$ cat src/rtl/mem_port_arbiter.sv
// ---------------------------------------------------------------------------
// mem_port_arbiter
//
// Shares the data port of the dual-port BRAM main memory between two
// requesters: requester 0 (CPU load/store unit) and requester 1
// (debug/program loader). Arbitration is round-robin over a valid/ready
// handshake. Only one transaction is in flight at a time, and the memory
// read latency is fixed at one cycle.
//
// Transaction timeline (accept in cycle T):
//   T   IDLE    reqN_ready pulses; the request is latched into mem_* registers
//   T+1 ACCESS  mem_* driven, mem_we = latched we; memory samples at the edge
//   T+2 RESP    reqN_rvalid pulses; rdata = mem_rdata (read) or 0 (write ack)
//
// Ports:
//   clk, rst_n                       clock, asynchronous active-low reset
//   reqN_valid / reqN_ready          request handshake (N = 0, 1)
//   reqN_addr/wdata/be/we            request fields, sampled only at accept
//   reqN_rvalid / reqN_rdata         one-cycle response strobe and data;
//                                    rdata holds its last value otherwise
//   mem_addr/wdata/be/we             to the memory data port
//   mem_rdata                        from memory, one cycle after the address
//
// Optional build macro MEM_ARB_STATS_EN adds:
//   stat_clr                         synchronous clear of all counters
//   stat_grant0, stat_grant1         accepted transactions per requester
//   stat_conflict                    IDLE cycles with both valids and a grant
// ---------------------------------------------------------------------------
module mem_port_arbiter #(
  parameter int MEM_SIZE  = 8192,
  parameter int MEM_WIDTH = 32,
  localparam int AW = $clog2(MEM_SIZE),
  localparam int BW = MEM_WIDTH / 8
) (
  input  logic                 clk,
  input  logic                 rst_n,

  input  logic                 req0_valid,
  output logic                 req0_ready,
  input  logic [AW-1:0]        req0_addr,
  input  logic [MEM_WIDTH-1:0] req0_wdata,
  input  logic [BW-1:0]        req0_be,
  input  logic                 req0_we,
  output logic                 req0_rvalid,
  output logic [MEM_WIDTH-1:0] req0_rdata,

  input  logic                 req1_valid,
  output logic                 req1_ready,
  input  logic [AW-1:0]        req1_addr,
  input  logic [MEM_WIDTH-1:0] req1_wdata,
  input  logic [BW-1:0]        req1_be,
  input  logic                 req1_we,
  output logic                 req1_rvalid,
  output logic [MEM_WIDTH-1:0] req1_rdata,

  output logic [AW-1:0]        mem_addr,
  output logic [MEM_WIDTH-1:0] mem_wdata,
  output logic [BW-1:0]        mem_be,
  output logic                 mem_we,
  input  logic [MEM_WIDTH-1:0] mem_rdata
`ifdef MEM_ARB_STATS_EN
  ,
  input  logic                 stat_clr,
  output logic [31:0]          stat_grant0,
  output logic [31:0]          stat_grant1,
  output logic [31:0]          stat_conflict
`endif
);

  typedef enum logic [1:0] {
    IDLE   = 2'd0,
    ACCESS = 2'd1,
    RESP   = 2'd2
  } state_t;

  state_t               state_q, state_d;
  logic                 rr_pref_q, rr_pref_d;
  logic                 gnt_q, gnt_d;
  logic                 we_q, we_d;
  logic [AW-1:0]        mem_addr_q, mem_addr_d;
  logic [MEM_WIDTH-1:0] mem_wdata_q, mem_wdata_d;
  logic [BW-1:0]        mem_be_q, mem_be_d;
  logic [MEM_WIDTH-1:0] rdata0_q, rdata0_d;
  logic [MEM_WIDTH-1:0] rdata1_q, rdata1_d;

  // Arbitration decision for the current IDLE cycle.
  logic                 grant_v;
  logic                 grant_id;
  logic [MEM_WIDTH-1:0] resp_data;

  // -------------------------------------------------------------------------
  // Next-state, arbitration and latching
  // -------------------------------------------------------------------------
  always_comb begin
    state_d     = state_q;
    rr_pref_d   = rr_pref_q;
    gnt_d       = gnt_q;
    we_d        = we_q;
    mem_addr_d  = mem_addr_q;
    mem_wdata_d = mem_wdata_q;
    mem_be_d    = mem_be_q;
    grant_v     = 1'b0;
    grant_id    = 1'b0;

    unique case (state_q)
      IDLE: begin
        // Requester 0 wins when alone or when it holds the preference.
        if (req0_valid && (!req1_valid || !rr_pref_q)) begin
          grant_v  = 1'b1;
          grant_id = 1'b0;
        end else if (req1_valid) begin
          grant_v  = 1'b1;
          grant_id = 1'b1;
        end

        if (grant_v) begin
          gnt_d       = grant_id;
          we_d        = grant_id ? req1_we    : req0_we;
          mem_addr_d  = grant_id ? req1_addr  : req0_addr;
          mem_wdata_d = grant_id ? req1_wdata : req0_wdata;
          mem_be_d    = grant_id ? req1_be    : req0_be;
          state_d     = ACCESS;
        end
      end
      ACCESS: begin
        rr_pref_d = ~gnt_q;
        state_d   = RESP;
      end
      RESP: begin
        state_d = IDLE;
      end
      default: begin
        state_d = IDLE;
      end
    endcase
  end

  // -------------------------------------------------------------------------
  // Outputs
  // -------------------------------------------------------------------------
  // Ready is masked by reset because the state register sits in IDLE while
  // reset is held, which would otherwise let a grant show combinationally.
  assign req0_ready = rst_n & grant_v & ~grant_id;
  assign req1_ready = rst_n & grant_v &  grant_id;

  assign mem_addr  = mem_addr_q;
  assign mem_wdata = mem_wdata_q;
  assign mem_be    = mem_be_q;
  assign mem_we    = (state_q == ACCESS) & we_q;

  assign req0_rvalid = (state_q == RESP) & ~gnt_q;
  assign req1_rvalid = (state_q == RESP) &  gnt_q;

  // Writes are acknowledged with zero data.
  assign resp_data = we_q ? '0 : mem_rdata;

  // The response is forwarded combinationally in RESP and captured so that
  // rdata holds its last value afterwards.
  assign req0_rdata = req0_rvalid ? resp_data : rdata0_q;
  assign req1_rdata = req1_rvalid ? resp_data : rdata1_q;

  always_comb begin
    rdata0_d = req0_rdata;
    rdata1_d = req1_rdata;
  end

  // -------------------------------------------------------------------------
  // Registers
  // -------------------------------------------------------------------------
  always_ff @(posedge clk or negedge rst_n) begin
    if (!rst_n) begin
      state_q     <= IDLE;
      rr_pref_q   <= 1'b0;
      gnt_q       <= 1'b0;
      we_q        <= 1'b0;
      mem_addr_q  <= '0;
      mem_wdata_q <= '0;
      mem_be_q    <= '0;
      rdata0_q    <= '0;
      rdata1_q    <= '0;
    end else begin
      state_q     <= state_d;
      rr_pref_q   <= rr_pref_d;
      gnt_q       <= gnt_d;
      we_q        <= we_d;
      mem_addr_q  <= mem_addr_d;
      mem_wdata_q <= mem_wdata_d;
      mem_be_q    <= mem_be_d;
      rdata0_q    <= rdata0_d;
      rdata1_q    <= rdata1_d;
    end
  end

`ifdef MEM_ARB_STATS_EN
  // -------------------------------------------------------------------------
  // Statistics counters (wrap at 2^32; clear wins over increment)
  // -------------------------------------------------------------------------
  logic [31:0] grant0_cnt_q, grant0_cnt_d;
  logic [31:0] grant1_cnt_q, grant1_cnt_d;
  logic [31:0] conflict_cnt_q, conflict_cnt_d;
  logic        inc_grant0, inc_grant1, inc_conflict;

  always_comb begin
    inc_grant0   = rst_n & grant_v & ~grant_id;
    inc_grant1   = rst_n & grant_v &  grant_id;
    inc_conflict = rst_n & grant_v & req0_valid & req1_valid;

    grant0_cnt_d   = grant0_cnt_q   + {31'd0, inc_grant0};
    grant1_cnt_d   = grant1_cnt_q   + {31'd0, inc_grant1};
    conflict_cnt_d = conflict_cnt_q + {31'd0, inc_conflict};

    if (stat_clr) begin
      grant0_cnt_d   = '0;
      grant1_cnt_d   = '0;
      conflict_cnt_d = '0;
    end
  end

  always_ff @(posedge clk or negedge rst_n) begin
    if (!rst_n) begin
      grant0_cnt_q   <= '0;
      grant1_cnt_q   <= '0;
      conflict_cnt_q <= '0;
    end else begin
      grant0_cnt_q   <= grant0_cnt_d;
      grant1_cnt_q   <= grant1_cnt_d;
      conflict_cnt_q <= conflict_cnt_d;
    end
  end

  assign stat_grant0   = grant0_cnt_q;
  assign stat_grant1   = grant1_cnt_q;
  assign stat_conflict = conflict_cnt_q;
`endif

endmodule

$ cat config.mk
export PLATFORM = ihp-sg13g2
export DESIGN_NAME = mem_port_arbiter
export DESIGN_NICKNAME = d
export VERILOG_FILES = /design/src/rtl/mem_port_arbiter.sv
export SDC_FILE = /design/constraint.sdc
export NUM_CORES = 1
export LEC_CHECK = 0
export BUFFER_PORTS_ARGS = -buffer_cell sg13g2_buf_2
export CORE_MARGIN = 20
export CORE_UTILIZATION = 50
export CTS_CLUSTER_SIZE = 8
export DETAILED_ROUTE_END_ITERATION = 16
export GPL_ROUTABILITY_DRIVEN = 0
export GPL_TIMING_DRIVEN = 0
export PLACE_DENSITY = 0.81
export SYNTH_ARGS = -nofsm -noshare
export SYNTH_HDL_FRONTEND = slang
export SYNTH_SLANG_ARGS = --single-unit
$ cat constraint.sdc
create_clock -name clk -period 1.2 [get_ports clk]
set_clock_uncertainty 0.1 [all_clocks]
set_input_delay 0.12 -clock clk [delete_from_list [all_inputs] [get_ports clk]]
set_output_delay 0.12 -clock clk [all_outputs]
set_load 0.005 [all_outputs]
==> results of run 1 <==
-- area by class of cell --
type / count / area (µm²)
Timing Repair Buffer: 554 / 6350
Sequential cell: 118 / 5790
Multi-Input combinational cell: 363 / 4220
Fill cell: 479 / 2140
Clock buffer: 49 / 1500
Buffer: 60 / 1210
Clock inverter: 10 / 54.4
Inverter: 6 / 41.7
-- sequential cells by signal, indices dropped and copies added, names as in the netlist --
name / count
rr_pref_q: 1
rdata0_q: 32
mem_addr: 13
rdata1_q: 32
state_q: 2
mem_be: 4
we_q: 1
mem_wdata: 32
gnt_q: 1
-- cells by family (layout without fill, tap and decap cells) --
| kind of cell | after synthesis | in the layout |
|---|---|---|
| flops | 118 | 118 |
| simple gates | 96 | 96 |
| compound gates | 203 | 203 |
| mux | 64 | 64 |
| buf+inv | 70 | 679 |
-- through the flow --
stage	TNS (ps)	worst slack, ps	instances	hold WS, ps
after detailed placement	-17310	-331	880	175
after CTS	-13990	-252	1102	0.300
after floorplan	0	279	551	117
final	-15060	-274	1160	16.5
after global routing	-20390	-340	1160	9.01
after global placement	-77180	-779	803	173
-- worst max-delay path: cells and delay by family, from the launching register on --
kind | cells | cell delay (ps)
muxes | 1 | 190
and+or+nand+nor | 1 | 80
DFF | 1 | 190
buffers and inverters | 5 | 420
-- worst min path at each step --
| stage | to | slack (ps) | cells after the start |
|---|---|---|---|
| 3_3_place_gp | mem_wdata[3] | 170 | 2 |
| 4_1_cts | mem_wdata[8] | 0.3 | 4 |
| 6_report | mem_addr[6] | 20 | 4 |
| 2_1_floorplan | gnt_q | 120 | 0 |
| 5_1_grt | mem_addr[8] | 9 | 4 |
| 3_5_place_dp | mem_wdata[4] | 170 | 2 |
-- placed cells by master, fill, tap and decap left out, types with 2 or more instances in the layout --
master and instances:
sg13g2_and2_1 53, sg13g2_or2_1 2, sg13g2_inv_2 2, sg13g2_nor2b_1 25, sg13g2_dfrbpq_1 113, sg13g2_buf_1 150, sg13g2_dlygate4sd3_1 104, sg13g2_a21oi_2 5
sg13g2_a21oi_1 97, sg13g2_nor2_1 2, sg13g2_dfrbpq_2 5, sg13g2_o21ai_1 51, sg13g2_buf_16 40, sg13g2_buf_8 68, sg13g2_nor2b_2 9, sg13g2_buf_2 278
sg13g2_inv_1 13, sg13g2_a221oi_1 50, sg13g2_mux2_1 63, sg13g2_buf_4 23
-- per-layer routing --
metal   wire length, µm  vias up  GRT usage [%]  share of wire [%]
Metal1                -     3313              -                  -
Metal2            22300     3706           38.8                 51
Metal3            17200      600           20.7                 40
Metal4             4040       16           1.06                9.3
Metal5               54        -              0               0.12
-- power by group through the flow --
stage / Sequential, W / Combinational (W) / Clock, W
floorplan: 0.00808 / 0.00301 / 0
finish: 0.00829 / 0.00846 / 0.00569
detailed placement: 0.00818 / 0.00569 / 0
global placement: 0.00815 / 0.00528 / 0
CTS: 0.00819 / 0.00672 / 0.00556
global route: 0.00838 / 0.00890 / 0.00588
-- cell usage after synthesis --
library cell / n / area, µm²
sg13g2_a21oi_1: 102 / 925
sg13g2_or2_1: 2 / 18.1
sg13g2_buf_8: 30 / 708
sg13g2_o21ai_1: 51 / 463
sg13g2_and2_1: 53 / 481
sg13g2_nor2b_1: 34 / 308
sg13g2_nand2b_1: 1 / 9.07
sg13g2_nand3_1: 1 / 9.07
sg13g2_buf_16: 1 / 45.4
sg13g2_a221oi_1: 50 / 726
sg13g2_mux2_1: 64 / 1160
sg13g2_nor2_1: 3 / 21.8
sg13g2_buf_4: 11 / 160
sg13g2_nor3_2: 1 / 16.3
sg13g2_dfrbpq_1: 118 / 5780
sg13g2_nand3b_1: 1 / 12.7
sg13g2_buf_2: 22 / 200
sg13g2_inv_4: 1 / 10.9
sg13g2_inv_1: 5 / 27.2
-- repair_timing --
action	4_1_cts	5_1_grt
setup buffers	60	61
gates resized for setup	62	83
pin swaps	3	33
hold endpoints to repair	74	0
gates cloned	0	0
hold buffers	104	0
endpoints found under the setup margin	113	115
==> impl_results.md, run 1 <==
* Wire length of the first global-routing pass at 58.4 mm
* CP Cell Sequence: inv_2 > nor3_2 > buf_8 > buf_16 > buf_16 > mux2_1 > buf_2
* Synth Register Bits at 118
* Cell area after placement at ~0.014 mm²
* Placed wire-length estimate after detailed placement at between 20 and 25 mm
* Area added between synthesis and finish at 73.0%
* Power share of the sequential group at ~37%
* Critical path destination: req0_rdata[19]
* Warning count from the yosys run at 1
* Minimum clock period at between 1000 and 1500 ps
* Per-instance average area after synthesis at 20.1 µm²
* Leakage at 406 nW
* CTS max path bufs at 3
* Distinct cell type count of the synthesized netlist at 19
* Y dimension of the die at 189 µm
* CP required at 980 ps
* Worst reg2reg path endpoint: mem_wdata[19]
* CTS root buf: sg13g2_buf_8
* Width of the die at 189 µm
* Maximum level of the CTS H-tree at 5
* DR vias at about 7600
* Via density per instance at ~6.6
* Max_cap viols at 0
* Top cell by count, worst path: sg13g2_buf_16
* Final worst slack at -274 ps
* Starting utilization of the core area at 52.0%
* Number of search-and-repair iterations in the first detailed-routing pass at 5
* Overflow after GRT at 0
* TAP cells at 0
* Violated checks: max-fanout violations, negative setup slack
* Main combinational cell family by area after synthesis: compound AO/OA/AOI/OAI gates
* Final design area excluding fillers at between 0.015 and 0.02 mm²
* Number of buffers added on ports at about 250
* Hold WC Path Type: input pin to flop
* FP Rows at 38
* Pins over their fanout limit at 1
* Peak supply drop at between 10000 and 15000 µV
* Kind of end point of the critical path: output port
* Total power draw at 0.0224 W
* Number of nets with antenna violations after routing at 0
* Number of setup violations in the final report at 80
* Power dissipated by switching net loads at 0.00619 W
* Highest achievable clock rate at 0.678 GHz
* Initial antenna violation count at 0
* Share of the clock period used by the worst path at 123%
* Compound-cell area share of the yosys netlist at a little under a fifth
* Net switching fraction of the power at between 20% and 30%
* Portion of the post-synthesis area used by sequential elements at between 50% and 60%
* Relative contribution of the clock network to total power at about a quarter
* Fraction of final layout cells with drive strength greater than 1 at a little under two fifths
* Global-route usage over all layers at 14.6%
* Launch point of the worst path: state_q[1]
* Post-synthesis share of cell area spent on xor and xnor gates at 0%
* Number of cells produced by synthesis at 551
* Final count of hold timing violations at 0
* Portion of total power attributed to combinational logic at around 38%
* Worst flop-to-flop path startpoint: rr_pref_q
* Slew margin rel. at between 80% and 90%
* Nets at roughly 1300
* Mux share of post-synthesis cell area at about a tenth
* Number of cells traversed by the worst register-to-register path at 8
* Worst-skew pair later-pin latency at 360 ps
* Power Dens Cells at 1170 mW/mm²
* Violation count after the first detailed-route iteration at 920
* Sort of element at the start of the critical path: flop
* CTS tree: done
* Internal portion of total power at 0.0163 W
* Max Fanout on Critical Path at 8
* CP peak stage delay at about 190 ps
* End-of-flow core utilization at ~90%
* Sink count of the clock tree at about 120
* Routed WL per cell at 37.6 µm
* Drc violations at 0
* Pins over their slew limit at 0
* Diode count at 0
* Measured slew at the worst slew-check pin at approximately 280 ps
* Num CTS Buffers at slightly below 50
* Clock Pin Slew Worst Setup and Hold Paths at ~20 ps
* Kind of critical path: flop to output port
* IO Pins at roughly 250
* Die Area at around 0.036 mm²
* WP data arrival at 1250 ps
* WL final at between 40 and 50 mm
* Synth Net Count at 687
* Synthesized area at 0.0111 mm²
* Slowest cell on the critical path: sg13g2_dfrbpq_2
* Maximum number of pins on one net before global-route repair at 17
* Hold_sp: req1_addr[6]
* FF-to-FF setup slack at -50 ps
* Number of global-route vias before repair at between 7000 and 8000
* Basic-gate share of the synthesized area counting and, or, nand and nor cells at ~8%
* Run status: finished, violations left
* Unrepaired setup endpoints after global routing: true
* Area of the core at around 0.021 mm²
No activity file was read; power rests on OpenSTA's default activity.
==> run 2: changes to the inputs <==
--- a/config.mk
+++ b/config.mk
@@ -6,7 +6,7 @@
 export NUM_CORES = 1
 export LEC_CHECK = 0
 export BUFFER_PORTS_ARGS = -buffer_cell sg13g2_buf_2
-export CORE_MARGIN = 20
+export CORE_MARGIN = 24
 export CORE_UTILIZATION = 50
 export CTS_CLUSTER_SIZE = 8
 export DETAILED_ROUTE_END_ITERATION = 16
==> constraint.sdc (replaced) <==
create_clock -name clk -period 1.58 [get_ports clk]
set_clock_uncertainty 0.1 [all_clocks]
set_input_delay 0.158 -clock clk [delete_from_list [all_inputs] [get_ports clk]]
set_output_delay 0.158 -clock clk [all_outputs]
set_load 0.005 [all_outputs]
==> run 2 against run 1 <==
Net effect: the flow finishes with violations (max-fanout violations); sequential share of layout area increased by 3.9 points; die area increased by 8.7%; global-route usage decreased by 2.5 points; critical endpoint is now req0_rdata[2]; largest power group is now sequential cells; highest routed layer is now Metal4.
==> impl_results.md, run 2 (same netlist as run 1, synthesis figures left out) <==
* Run status: finished, violations left
* Violated checks: max-fanout violations
* Setup TNS at 0 ps
* Die Area at slightly below 0.04 mm²
* Num CTS Buffers at about 50
* CP peak stage delay at ~200 ps
* Post-Layout Cell Count at 1028
* End-of-flow core utilization at 79.4%
* Kind of end point of the critical path: output port
* Drc violations at 0
* Starting utilization of the core area at between 50% and 60%
* Max Fanout on Critical Path at 8
* CTS tree: done
* CTS max path bufs at 3
* Violation count after the first detailed-route iteration at between 600 and 700
* Worst-skew pair later-pin latency at approximately 350 ps
* IO Pins at between 200 and 300
* CP Cell Sequence: inv_1 > nor3_2 > buf_8 > buf_8 > buf_8 > mux2_1 > buf_2
* WL final at between 30 and 40 mm
* Number of setup violations in the final report at 0
* Minimum clock period at around 1500 ps
* Hold WC Path Type: input pin to flop
* Slew margin rel. at around nine tenths
* Initial antenna violation count at 0
* Placed wire-length estimate after detailed placement at ~25 mm
* Measured slew at the worst slew-check pin at a little under 300 ps
* Number of cells traversed by the worst register-to-register path at 6
* Hold-critical path depth at 3
* Power Dens Cells at 901 mW/mm²
* CTS root buf: sg13g2_buf_8
* Leading cell types in the layout, fill and taps excluded: sg13g2_buf_2, sg13g2_dfrbpq_1, sg13g2_a21oi_1
* Slowest cell on the critical path: sg13g2_mux2_1
* Number of nets with antenna violations after routing at 0
* Sort of element at the start of the critical path: flop
* Leakage at 479 nW
* Share of the clock period used by the worst path at 97.2%
* Maximum number of pins on one net before global-route repair at 17
* Width of the die at ~200 µm
* Wire length of the first global-routing pass at 52.4 mm
* Pins over their slew limit at 0
* Clock Pin Slew Worst Setup and Hold Paths at about 20 ps
* FP Rows at 38
* Worst slack, placed at -23.9 ps
* Number of global-route vias before repair at 6509
* TAP cells at 0
* Final count of hold timing violations at 0
* Global-route usage over all layers at roughly an eighth
* Fraction of final layout cells with drive strength greater than 1 at 38.0%
* Leading cell type in the layout, fill and taps excluded: sg13g2_buf_2
* Peak supply drop at about 8100 µV
* Routed WL per cell at 35.4 µm
* Nets at approximately 1200
* Unrepaired setup endpoints after global routing: true
* Final worst slack at between 40 and 50 ps
* Number of buffers added on ports at ~250
* Y dimension of the die at between 150 and 200 µm
* Via density per instance at between 6 and 7
* Diode count at 0
* Pins over their fanout limit at 1
* CP required at ~1300 ps
* Area added between synthesis and finish at 53.2%
* Kind of critical path: flop to output port
* Overflow after GRT at 0
* Area of the core at between 0.02 and 0.025 mm²
* Cell count after placement at 879
* WP data arrival at 1280 ps
* Maximum level of the CTS H-tree at 5
* Top cell by count, worst path: sg13g2_buf_8
* Highest achievable clock rate at about 0.65 GHz
* Max_cap viols at 0
* Number of search-and-repair iterations in the first detailed-routing pass at 7
* DR vias at ~6600
* Sink count of the clock tree at 118
==> run 2: cell count changes in the layout (fill, tap and decap cells not counted), sizes merged <==
cell	before	now
buf	559	455
dlygate4sd3	104	76
==> run 2: path summary, 6_finish.rpt <==
check / slack, ps / endpoint / from
max in group asynchronous: 590 / rdata1_q[25] / rst_n
worst min register to register: 180 / mem_wdata[29] / mem_wdata[29]
worst max register to register: 390 / mem_wdata[15] / rr_pref_q
worst min-delay path: 10 / rdata0_q[0] / mem_rdata[0]
worst max-delay path: 40 / req0_rdata[2] / state_q[1]
min in group asynchronous: 220 / mem_addr[9] / rst_n
==> run 2: layout make-up <==
type                            count  area, µm²
Timing Repair Buffer              418       4280
Buffer                             64       1120
Inverter                            6       38.1
Clock inverter                     10       54.4
Fill cell                         718       4400
Multi-Input combinational cell    363       4190
Clock buffer                       49       1500
Sequential cell                   118       5790
==> run 2: where the power goes <==
group	internal, W	total, W	switching, W
combinational	0.00244	0.00484	0.00240
sequential	0.00585	0.00622	0.000372
clock	0.00301	0.00422	0.00121
==> run 2: what timing repair did <==
item / in CTS / in global routing
endpoints found under the hold margin: 98 / 0
hold buffers: 76 / 0
endpoints found under the setup margin: 47 / 53
pin swaps: 0 / 1
setup buffers: 6 / 8
resized for setup: 14 / 23
==> run 2: stage by stage <==
step | power (W) | hold slack (ps) | cell area (µm²)
2_1_floorplan | 0.00843 | 155 | 11100
5_1_grt | 0.0159 | 0.778 | 17000
4_1_cts | 0.0150 | 0.954 | 16800
3_5_place_dp | 0.0106 | 173 | 13900
3_3_place_gp | 0.0102 | 171 | 13400
6_report | 0.0153 | 9.60 | 17000
==> run 2: worst max-delay path: cells and delay by family (launching register included) <==
| family | cells | cell delay (ps) |
|---|---|---|
| AND/OR/NAND/NOR | 1 | 110 |
| multiplexers | 1 | 200 |
| buffers and inverters | 5 | 420 |
| flip-flops | 1 | 190 |
==> run 2: metal layers <==
layer | routed length, µm | track usage (%)
Metal4 | 1990 | 0.467
Metal3 | 15700 | 18.2
Metal2 | 18800 | 31.1
Metal5 | 0 | 0
==> run 3: changes to the inputs <==
--- a/config.mk
+++ b/config.mk
@@ -13,6 +13,7 @@
 export GPL_ROUTABILITY_DRIVEN = 0
 export GPL_TIMING_DRIVEN = 0
 export PLACE_DENSITY = 0.81
+export REMOVE_ABC_BUFFERS = 1
 export SYNTH_ARGS = -nofsm -noshare
 export SYNTH_HDL_FRONTEND = slang
 export SYNTH_SLANG_ARGS = --single-unit
==> run 3 against run 2 <==
Net effect: the flow still finishes with violations (max-fanout violations); sequential power barely moved; global-route usage increased by 0.71 points; critical endpoint is now req1_rdata[19]; die area unchanged; critical path depth decreased by 2; non-clock buffer count down 37; worst hold slack improved by 11 ps.
==> impl_results.md, run 3 (same netlist as run 1, synthesis figures left out) <==
* Diode count at 0
* Violated checks: max-fanout violations
* Sort of element at the start of the critical path: flop
* Peak supply drop at 12700 µV
* Leading cell types in the layout, fill and taps excluded: sg13g2_buf_2, sg13g2_dfrbpq_1, sg13g2_a21oi_1
* CTS tree: done
* Kind of end point of the critical path: output port
* Worst slack, placed at -323 ps
* Final hold slack at between 20 and 25 ps
* IO Pins at between 200 and 300
* Grt Metal4 use at 0.695%
* Area added between synthesis and finish at 45.5%
* Kind of critical path: flop to output port
* Number of nets with antenna violations after routing at 0
* Hold WC Path Type: input pin to asynchronous set/reset pin
* Starting utilization of the core area at ~52%
* Number of setup violations in the final report at 0
* Nets at 1119
* Total power draw at 0.0149 W
* Minimum clock period at 1520 ps
* Number of global-route vias before repair at between 6000 and 7000
* Pins over their fanout limit at 1
* Routed WL per cell at about 39 µm
* WL final at approximately 38 mm
* Fraction of final layout cells with drive strength greater than 1 at between 30% and 40%
* Metal3 capacity usage during global routing at between 10% and 20%
* Number of search-and-repair iterations in the first detailed-routing pass at 4
* Number of buffers added on ports at between 200 and 300
* Sink count of the clock tree at 118
* Y dimension of the die at ~200 µm
* CTS max path bufs at 3
* TAP cells at 0
* Violation count after the first detailed-route iteration at 603
* Leakage at between 500 and 600 nW
* Max_cap viols at 0
* Leading cell type in the layout, fill and taps excluded: sg13g2_buf_2
* Clock Pin Slew Worst Setup and Hold Paths at 20 ps
* Slew margin rel. at between 80% and 90%
* Metal2 Track Usage GR at between 30% and 40%
* Final count of hold timing violations at 0
* Placed wire-length estimate after detailed placement at between 20 and 30 mm
* End-of-flow core utilization at approximately 75%
* Die Area at slightly below 0.04 mm²
* Initial antenna violation count at 0
* Final worst slack at ~60 ps
* Width of the die at 197 µm
* Maximum level of the CTS H-tree at 5
* Maximum number of pins on one net before global-route repair at 17
* Setup TNS at 0 ps
* Overflow after GRT at 0
* Global-route usage over all layers at roughly 13%
* Worst-skew pair later-pin latency at about 360 ps
* Power Dens Cells at slightly above 900 mW/mm²
* CTS root buf: sg13g2_buf_8
* CP required at approximately 1300 ps
* Highest achievable clock rate at roughly 0.66 GHz
* Run status: finished, violations left
* FP Rows at 38
* WP data arrival at 1260 ps
* Pins over their slew limit at 0
* Layer with the highest usage after global routing: Metal2
* Unrepaired setup endpoints after global routing: true
* Drc violations at 0
* DR vias at between 6000 and 7000
* Via density per instance at around 6.7
* Num CTS Buffers at 49
* Max Fanout on Critical Path at 8
* Share of the clock period used by the worst path at between 90 and 100%
* Wire length of the first global-routing pass at between 50 and 60 mm
* Area of the core at 0.0214 mm²
* Measured slew at the worst slew-check pin at roughly 290 ps
-- run 3: changes by cell type in the layout (fill, tap and decap cells not counted), sizes merged --
cell	delta
dlygate4sd3	+6
buf	-43
-- run 3: timing repair --
item,CTS,global route
setup buffers,3,1
hold buffers,82,0
resized for setup,20,22
setup endpoints to repair,65,71
pin swaps,1,2
endpoints found under the hold margin,107,0
-- run 3: layout make-up --
type	count	area (µm²)
Inverter	6	38.1
Clock buffer	49	1500
Fill cell	782	5240
Sequential cell	118	5790
Clock inverter	10	54.4
Multi-Input combinational cell	363	4160
Timing Repair Buffer	445	4580
-- run 3: critical path, stage by stage, from the launching register on --
cell,delay [ps]
sg13g2_dfrbpq_2,190
sg13g2_nand3b_1,170
sg13g2_buf_4,150
sg13g2_buf_4,120
sg13g2_mux2_1,170
sg13g2_buf_2,100
-- run 3: path summary, 6_finish.rpt --
kind / startpoint / endpoint / slack, ps / cells after the start
worst min register to register: mem_addr[6] / mem_addr[6] / 180 / 2
max in group asynchronous: rst_n / mem_wdata[14] / 400 / 5
worst min-delay path: rst_n / rdata1_q[7] / 20 / 2
worst max-delay path: state_q[0] / req1_rdata[19] / 60 / 5
worst max register to register: rr_pref_q / mem_addr[0] / 100 / 6
min in group clk: req1_wdata[13] / mem_wdata[13] / 30 / 4
-- run 3: power by group --
group | switching, W | internal [W] | total (W)
clock | 0.00125 | 0.00301 | 0.00426
combinational | 0.00234 | 0.00204 | 0.00439
sequential | 0.000385 | 0.00585 | 0.00624
-- run 3: through the flow --
stage               cell area, µm²  instances
floorplan                     9970        487
global placement             12300        740
detailed placement           13100        851
CTS                          16000        990
global route                 16100        991
finish                       16100        991
-- run 3: metal layers --
layer | vias to the layer above | wire length (µm)
Metal5 | - | 44
Metal4 | 7 | 2490
Metal3 | 381 | 16800
Metal2 | 3257 | 18900
Metal1 | 2977 | -
